[src/rtl/cpu_run_ctrl.sv]
// Run controller for CPU cores: holds core resets, releases them staggered, then
// times the run until every core halts (or any core, with CPU_RUN_CTRL_ANY_HALT_EN) or the budget expires.
module cpu_run_ctrl #(
  parameter int N_CORES    = 1,
  parameter int RST_CYCLES = 2,
  parameter int STAGGER    = 0,
  parameter int MAX_CYCLES = 25,
  parameter int CNT_W      = 16
) (
  input  logic               clk,
  input  logic               rst,
  input  logic               start,
  input  logic [N_CORES-1:0] halt_in,
  output logic [N_CORES-1:0] core_rst_n,
  output logic               running,
  output logic               done,
  output logic               timeout,
  output logic [CNT_W-1:0]   cycle_count,
  output logic [N_CORES-1:0] halted_mask,
  output logic [2:0]         fsm_state
);

  // Handshake: start is a level sampled only in IDLE or DONE; done is a level that
  // stays high (with timeout/cycle_count/halted_mask frozen) until the next sampled start.
  typedef enum logic [2:0] {IDLE, RESET, RELEASE, RUN, DONE} state_t;

  localparam int REL_MAX = (N_CORES - 1) * STAGGER;
  localparam int REL_W   = (REL_MAX > 0) ? $clog2(REL_MAX + 1) : 1;
  localparam int HOLD_W  = $clog2(RST_CYCLES + 1);
  localparam logic [63:0]      BUDGET_LAST = 64'(MAX_CYCLES) - 64'd1;
  localparam logic [CNT_W-1:0] CNT_MAX     = {CNT_W{1'b1}};

  state_t               state_q, state_d;
  logic [HOLD_W-1:0]    hold_q, hold_d;
  logic [REL_W-1:0]     rel_q, rel_d;
  logic [N_CORES-1:0]   crn_d, mask_d;
  logic [CNT_W-1:0]     cnt_d;
  logic                 to_d;
  logic                 halt_hit;
  int                   rel_next;

  always_comb begin
    state_d  = state_q;
    hold_d   = hold_q;
    rel_d    = rel_q;
    crn_d    = core_rst_n;
    cnt_d    = cycle_count;
    mask_d   = halted_mask;
    to_d     = timeout;
    halt_hit = 1'b0;
    rel_next = int'(rel_q) + 1;
    case (state_q)
      IDLE, DONE: begin
        if (start) begin
          state_d = RESET;
          hold_d  = HOLD_W'(RST_CYCLES);
          cnt_d   = '0;
          mask_d  = '0;
          to_d    = 1'b0;
        end
      end
      RESET: begin
        if (hold_q == HOLD_W'(1)) begin
          state_d = RELEASE;
          rel_d   = '0;
          for (int i = 0; i < N_CORES; i++) crn_d[i] = (i * STAGGER == 0);
        end else begin
          hold_d = hold_q - 1'b1;
        end
      end
      RELEASE: begin
        // The last core rose on the previous edge: one settled cycle, then RUN.
        if (core_rst_n[N_CORES-1]) begin
          state_d = RUN;
        end else begin
          rel_d = REL_W'(rel_next);
          for (int i = 0; i < N_CORES; i++) begin
            if (i * STAGGER <= rel_next) crn_d[i] = 1'b1;
          end
        end
      end
      RUN: begin
        cnt_d  = (cycle_count == CNT_MAX) ? cycle_count : cycle_count + 1'b1;
        mask_d = halted_mask | halt_in;
`ifdef CPU_RUN_CTRL_ANY_HALT_EN
        halt_hit = |mask_d;
`else
        halt_hit = &mask_d;
`endif
        // Halt is checked first so a halt on the last budget cycle is not a timeout.
        if (halt_hit) begin
          state_d = DONE;
          to_d    = 1'b0;
        end else if ((MAX_CYCLES != 0) && (64'(cycle_count) == BUDGET_LAST)) begin
          state_d = DONE;
          to_d    = 1'b1;
        end
      end
      default: state_d = IDLE;
    endcase
    if ((state_d != RELEASE) && (state_d != RUN)) crn_d = '0;
  end

  always_ff @(posedge clk) begin
    if (!rst) begin
      state_q     <= IDLE;
      hold_q      <= '0;
      rel_q       <= '0;
      core_rst_n  <= '0;
      running     <= 1'b0;
      done        <= 1'b0;
      timeout     <= 1'b0;
      cycle_count <= '0;
      halted_mask <= '0;
    end else begin
      state_q     <= state_d;
      hold_q      <= hold_d;
      rel_q       <= rel_d;
      core_rst_n  <= crn_d;
      running     <= (state_d == RUN);
      done        <= (state_d == DONE);
      timeout     <= to_d;
      cycle_count <= cnt_d;
      halted_mask <= mask_d;
    end
  end

  assign fsm_state = state_q;

endmodule

[config.mk]
export PLATFORM = ihp-sg13g2
export DESIGN_NAME = cpu_run_ctrl
export DESIGN_NICKNAME = d
export VERILOG_FILES = /design/src/rtl/cpu_run_ctrl.sv
export SDC_FILE = /design/constraint.sdc
export NUM_CORES = 1
export LEC_CHECK = 0
export ABC_AREA = 1
export BUFFER_PORTS_ARGS = -buffer_cell sg13g2_buf_2
export CORE_MARGIN = 22
export CORE_UTILIZATION = 38
export CTS_BUF_LIST = sg13g2_buf_2
export CTS_CLUSTER_DIAMETER = 120
export CTS_CLUSTER_SIZE = 7
export DETAILED_ROUTE_END_ITERATION = 6
export MAX_ROUTING_LAYER = Metal4
export PLACE_DENSITY = 0.59
export SLEW_MARGIN = 20
export SYNTH_ARGS = -nofsm -noshare
export SYNTH_HDL_FRONTEND = slang
export SYNTH_SLANG_ARGS = --single-unit
[constraint.sdc]
create_clock -name clk -period 2 [get_ports clk]
set_input_delay 0.4 -clock clk [delete_from_list [all_inputs] [get_ports clk]]
set_output_delay 0.4 -clock clk [all_outputs]
set_load 0.05 [all_outputs]
==> results by group, run 1 <==
Power
  – Logic pwr share: 0.053
  – Switching share of power: 0.164
  – Internal power: 0.744 mW
  – VDD IR max: 1.90 mV
  – Clock share of power: 0.182
  – Sw Pwr: 0.146 mW
  – Leak pwr: 217 nW
  – Reg power frac: 0.764
  – PD cells: 299 mW/mm2

Setup path
  – Crit-path max FO: 7
  – Crit start category: register
  – Crit end category: register
  – Req. time, crit path: 2080 ps
  – Worst reg2reg path depth: 12
  – Critical Setup Path Class: reg2reg
  – Worst R2R End: cycle_count[12]
  – Worst endpoint data arrival time: 1880 ps
  – FF-to-FF setup slack: 200 ps
  – Reg2Reg Launch Point: cycle_count[3]

Detailed routing
  – Top sig layer: Metal4
  – WL Metal2: 2.44 mm
  – Metal3 routed wirelength: 2.24 mm
  – Number of remaining DRC errors: 0
  – Metal4 wire length: 49 um
  – Violation count after the first detailed-route iteration: 38
  – Final wirelength: 4.73 mm
  – WL per Instance: 19.7 um
  – Post-route ant nets: 0
  – Vias: 1,273
  – First drt pass iteration count: 4
  – Vias/cell: 5.30

Final layout
  – Nets: 243
  – Fraction of layout instances using a drive strength above 1: 0.163
  – Commonest non-fill, non-tap cell in the layout: buf_2
  – Area growth from synthesis to layout: 18.9%
  – Ant diodes: 0
  – Most frequent cells in the layout: buf_2, nand3_1, inv_1
  – # fillers: 430

Synth
  – Seq/Total Area, Yosys: 0.489
  – Synth top area share: 0.489
  – #FFs+latches synth: 25
  – Mapped Avg Cell Area: 14.1 um2
  – Main area contributors after synthesis: dfrbpq_1, nand3_1, a21oi_1
  – Area leader, netlist: dfrbpq_1
  – YS warnings: 1
  – Synth Cell Area: 0.00251 mm2
  – Synth cell types: 19
  – Mapped Cells: 178

Placement
  – GP Congestion: 0.599
  – Post-DP HPWL: 3.74 mm
  – Placement Setup Slack: 217 ps
  – I/O Buffers: 27

Timing
  – Max-fanout violation count: 0
  – Final worst path period share: 0.902
  – RSZ-0062 raised after global routing: false
  – Tightest Pin Transition: 233 ps
  – Pins over their slew limit: 0
  – Clock skew: 13.8 ps
  – Max-Slew Margin vs Limit: 0.907
  – Final hold vios: 0
  – Setup TNS Final: 0 ps
  – Fmax: 554 MHz
  – Final Critical Period: 1800 ps
  – Final setup margin: 197 ps
  – Final setup vio count: 0

Global routing
  – Total gr overflow: 0
  – Overall Global Routing Usage: 0.0610
  – Initial antenna violation count: 0
  – Vias in the first global route: 1,314
  – Largest net degree at the start of global routing: 9
  – First-pass GRT wire length: 7.59 mm

Die
  – CORE AREA: 0.00644 mm2
  – Top-Level Pins: 28
  – Tapcell Cnt: 0
  – Core Rows: 21
  – Die Area: 0.0157 mm2
  – Die Y: 125 um
  – Initial core utilization: 0.389
  – Die width: 125 um

Clock tree
  – H-tree levels: 2
  – Hold_buf cts: 0
  – Clk sinks: 25
  – Clock Latency Late Sink: 210 ps
  – Post-CTS Setup Inserts: 0
  – CTS-repair resized insts: 0
  – Clock buffer depth: 2
  – Root buffer cell: buf_2
  – CTS tree: done
  – Worst-path clk slew: 80 ps
  – Number of buffers created by CTS: 5

Min path
  – WHS Endpoint: core_rst_n
  – Min-Delay Path Depth: 2
  – Hold Crit Class: reg2reg
  – Hold_sp: core_rst_n

Status
  – Status: completed

Flow run
  – Max Cap Violations: 0
## cell usage after synthesis (all sizes together)
master and instances:
nand3 32, o21ai 4, nor3 7, a21oi 28, nand2b 8, inv 28
nor2 8, tiehi 1, nor4 2, dfrbpq 25, buf 7, nor2b 1
nand4 3, nand2 24
## through the flow
step	area [um2]	utilization	power [mW]	cells	hold WS, ps
6_report	2980	0.463	0.890	240	312
5_1_grt	2980	0.463	0.924	240	335
4_1_cts	2970	0.461	0.898	239	317
3_5_place_dp	2910	0.452	0.742	231	296
3_3_place_gp	2910	0.452	0.742	231	293
2_1_floorplan	2680	-	0.731	202	289
## power by group through the flow
stage / sequential (mW) / clock, mW / combinational [mW]
6_report: 0.680 / 0.162 / 0.0474
4_1_cts: 0.679 / 0.172 / 0.0465
3_3_place_gp: 0.695 / 0 / 0.0466
3_5_place_dp: 0.696 / 0 / 0.0464
5_1_grt: 0.677 / 0.194 / 0.0533
2_1_floorplan: 0.700 / 0 / 0.0309
## logic make-up (layout without fill, tap and decap cells)
family	after synthesis	in the layout	synth area share
AOI/OAI and AO/OA	32	32	0.116
buffers and inverters	35	73	0.0941
DFF	25	25	0.489
other	1	25	0.00290
and+or+nand+nor	85	85	0.298
## area by class of cell
type | count | area (um2) | share of cell area
timing repair buffer | 37 | 319 | 0.107
multi-input combinational | 117 | 1040 | 0.348
clock inverter | 3 | 16.3 | 0.00548
inverter | 28 | 154 | 0.0518
tie | 25 | 181 | 0.0609
sequential | 25 | 1220 | 0.411
clock buffer | 5 | 45.4 | 0.0152
## worst max-delay path, stage by stage (launching register included)
cell and delay (ps):
dfrbpq_1 240, nand2_1 100, inv_1 50, nand4_1 230, nor3_2 170, nand4_1 140
buf_2 120, nor3_2 110, nand3_1 110, nand2_2 80, buf_1 150, nand3_1 90
a21oi_1 90
## sequential cells by signal, indices dropped and copies added (netlist names)
name and cells:
timeout 1, fsm_state 3, core_rst_n 1, running 1
cycle_count 16, hold_q 2, halted_mask 1
## worst max path at each step
stage                     depth (start not counted)               to           start
after CTS                                        11  cycle_count[12]  cycle_count[3]
after floorplan                                  11   cycle_count[5]  cycle_count[3]
after global routing                             12  cycle_count[13]  cycle_count[3]
final                                            12  cycle_count[12]  cycle_count[3]
after detailed placement                         11  cycle_count[13]  cycle_count[3]
after global placement                           11   cycle_count[9]  cycle_count[1]
## routing by layer
layer / GRT usage / up-vias
Metal4: 0 / 0
Metal1: - / 704
Metal2: 0.104 / 556
Metal5: - / -
Metal3: 0.0748 / 13
No activity file was read; power rests on OpenSTA's default activity.
==> inputs of run 2 (changes only) <==
- CORE_ASPECT_RATIO: unset -> 0.9
- CTS_BUF_LIST: sg13g2_buf_2 -> sg13g2_buf_4 sg13g2_buf_8 sg13g2_buf_16
==> results by group, run 2 (synthesis gave the netlist of run 1 again) <==
Setup path
  – Worst endpoint data arrival time: 1930 ps
  – FF-to-FF setup slack: 150 ps
  – Crit end category: register
  – Reg2Reg Launch Point: cycle_count[1]
  – Req. time, crit path: 2070 ps
  – Worst R2R End: cycle_count[10]
  – Worst reg2reg path depth: 11
  – Critical Setup Path Class: reg2reg
  – Crit-path max FO: 7
  – Crit start category: register

Detailed routing
  – Violation count after the first detailed-route iteration: 48
  – Vias: 1,258
  – Post-route ant nets: 0
  – Final wirelength: 4.90 mm
  – Metal3 routed wirelength: 2.24 mm
  – WL per Instance: 20.1 um
  – WL Metal2: 2.60 mm
  – Number of remaining DRC errors: 0
  – First drt pass iteration count: 4
  – Vias/cell: 5.16
  – Metal4 wire length: 47 um
  – Top sig layer: Metal4

Die
  – Die Area: 0.0157 mm2
  – Die Y: 121 um
  – Top-Level Pins: 28
  – Initial core utilization: 0.388
  – CORE AREA: 0.00646 mm2
  – Die width: 130 um
  – Core Rows: 20
  – Tapcell Cnt: 0

Final layout
  – Nets: 247
  – Max reg flops: 16
  – Post-route cell area: 0.00304 mm2
  – FF+latch area: 0.00122 mm2
  – Multi-input gate area: 0.00104 mm2
  – # fillers: 436
  – Commonest non-fill, non-tap cell in the layout: nand3_1
  – Most frequent cells in the layout: nand3_1, inv_1, a21oi_1, buf_2
  – Area growth from synthesis to layout: 21.1%
  – Ant diodes: 0
  – Fraction of layout instances using a drive strength above 1: 0.160
  – Final core utilization: 0.470
  – Biggest register: cycle_count
  – Final Instance Count excl. Fillers: 244

Clock tree
  – CTS tree: done
  – Clk sinks: 25
  – Clock Latency Late Sink: 200 ps
  – Root buffer cell: buf_4
  – Worst-path clk slew: 50 ps
  – Clock buffer depth: 2
  – Number of buffers created by CTS: 5
  – H-tree levels: 2

Timing
  – Hold WS: 306 ps
  – Max-fanout violation count: 0
  – Fmax: 540 MHz
  – Final setup vio count: 0
  – Setup TNS Final: 0 ps
  – Max-Slew Margin vs Limit: 0.874
  – Final hold vios: 0
  – Final worst path period share: 0.926
  – Pins over their slew limit: 0
  – Clock skew: 3.64 ps
  – Final Critical Period: 1850 ps
  – Tightest Pin Transition: 316 ps

Placement
  – I/O Buffers: 27
  – Post-DP HPWL: 3.87 mm
  – Dpl cell area: 0.00291 mm2
  – DP Cell Count: 231
  – GP Congestion: 0.572

Global routing
  – Largest net degree at the start of global routing: 9
  – Initial antenna violation count: 0
  – Vias in the first global route: 1,279
  – Total gr overflow: 0
  – Overall Global Routing Usage: 0.0637
  – First-pass GRT wire length: 7.69 mm

Power
  – Clock share of power: 0.221
  – VDD IR max: 1.85 mV
  – Leak pwr: 216 nW
  – Switching share of power: 0.159
  – Reg power frac: 0.729
  – Logic pwr share: 0.050
  – PD cells: 310 mW/mm2
  – Internal power: 0.792 mW
  – Sw Pwr: 0.150 mW

Status
  – Status: completed

Min path
  – Hold_sp: timeout
  – Min-Delay Path Depth: 2
  – WHS Endpoint: timeout
  – Hold Crit Class: reg2reg

Flow run
  – Max Cap Violations: 0
## run 2: per-layer routing
metal,up-vias,GRT usage
Metal1,713,-
Metal2,533,0.117
Metal3,12,0.0715
Metal4,0,0
Metal5,-,-
## run 2: through the flow
stage	power, mW	worst slack [ps]
5_1_grt	0.975	-48.7
2_1_floorplan	0.731	283
4_1_cts	0.951	148
6_report	0.942	148
3_3_place_gp	0.742	246
3_5_place_dp	0.742	166
## run 2: power by group through the flow
stage	Sequential (mW)	Clock (mW)	Combinational [mW]
floorplan	0.700	0	0.0309
global placement	0.696	0	0.0464
detailed placement	0.696	0	0.0467
CTS	0.686	0.218	0.0469
global route	0.685	0.235	0.0541
finish	0.686	0.208	0.0470
## run 2: timing repair
action                     in CTS  in global routing
setup endpoints to repair       0                 10
hold buffers                    0                  0
setup buffers                   0                  5
resized for setup               0                  1
## run 2: layout make-up
cell class / instances / area share
flip-flops and latches: 25 / 0.403
multi-input cells: 117 / 0.342
repair buffers: 41 / 0.115
tie cells: 25 / 0.0598
inverters: 28 / 0.0508
clock buffers: 5 / 0.0239
clock inverters: 3 / 0.00538
## run 2: how the worst max path moves through the flow
stage | startpoint | endpoint | slack [ps] | cells past startpoint
detailed placement | cycle_count[3] | cycle_count[4] | 170 | 11
finish | cycle_count[1] | cycle_count[10] | 150 | 11
global placement | cycle_count[3] | cycle_count[4] | 250 | 11
CTS | cycle_count[3] | cycle_count[4] | 150 | 11
global route | cycle_count[1] | cycle_count[10] | -50 | 11
floorplan | cycle_count[3] | cycle_count[5] | 280 | 11
## run 2: worst max-delay path: stages, from the launching register on
cell      delay [ps]
dfrbpq_1         220
nand2_2           90
nor2b_2           80
nand4_1          210
nor3_2           190
nand4_1          280
nor3_2           150
nand3_1          110
nand2_2           90
buf_1            140
nand3_1           90
a21oi_1           80
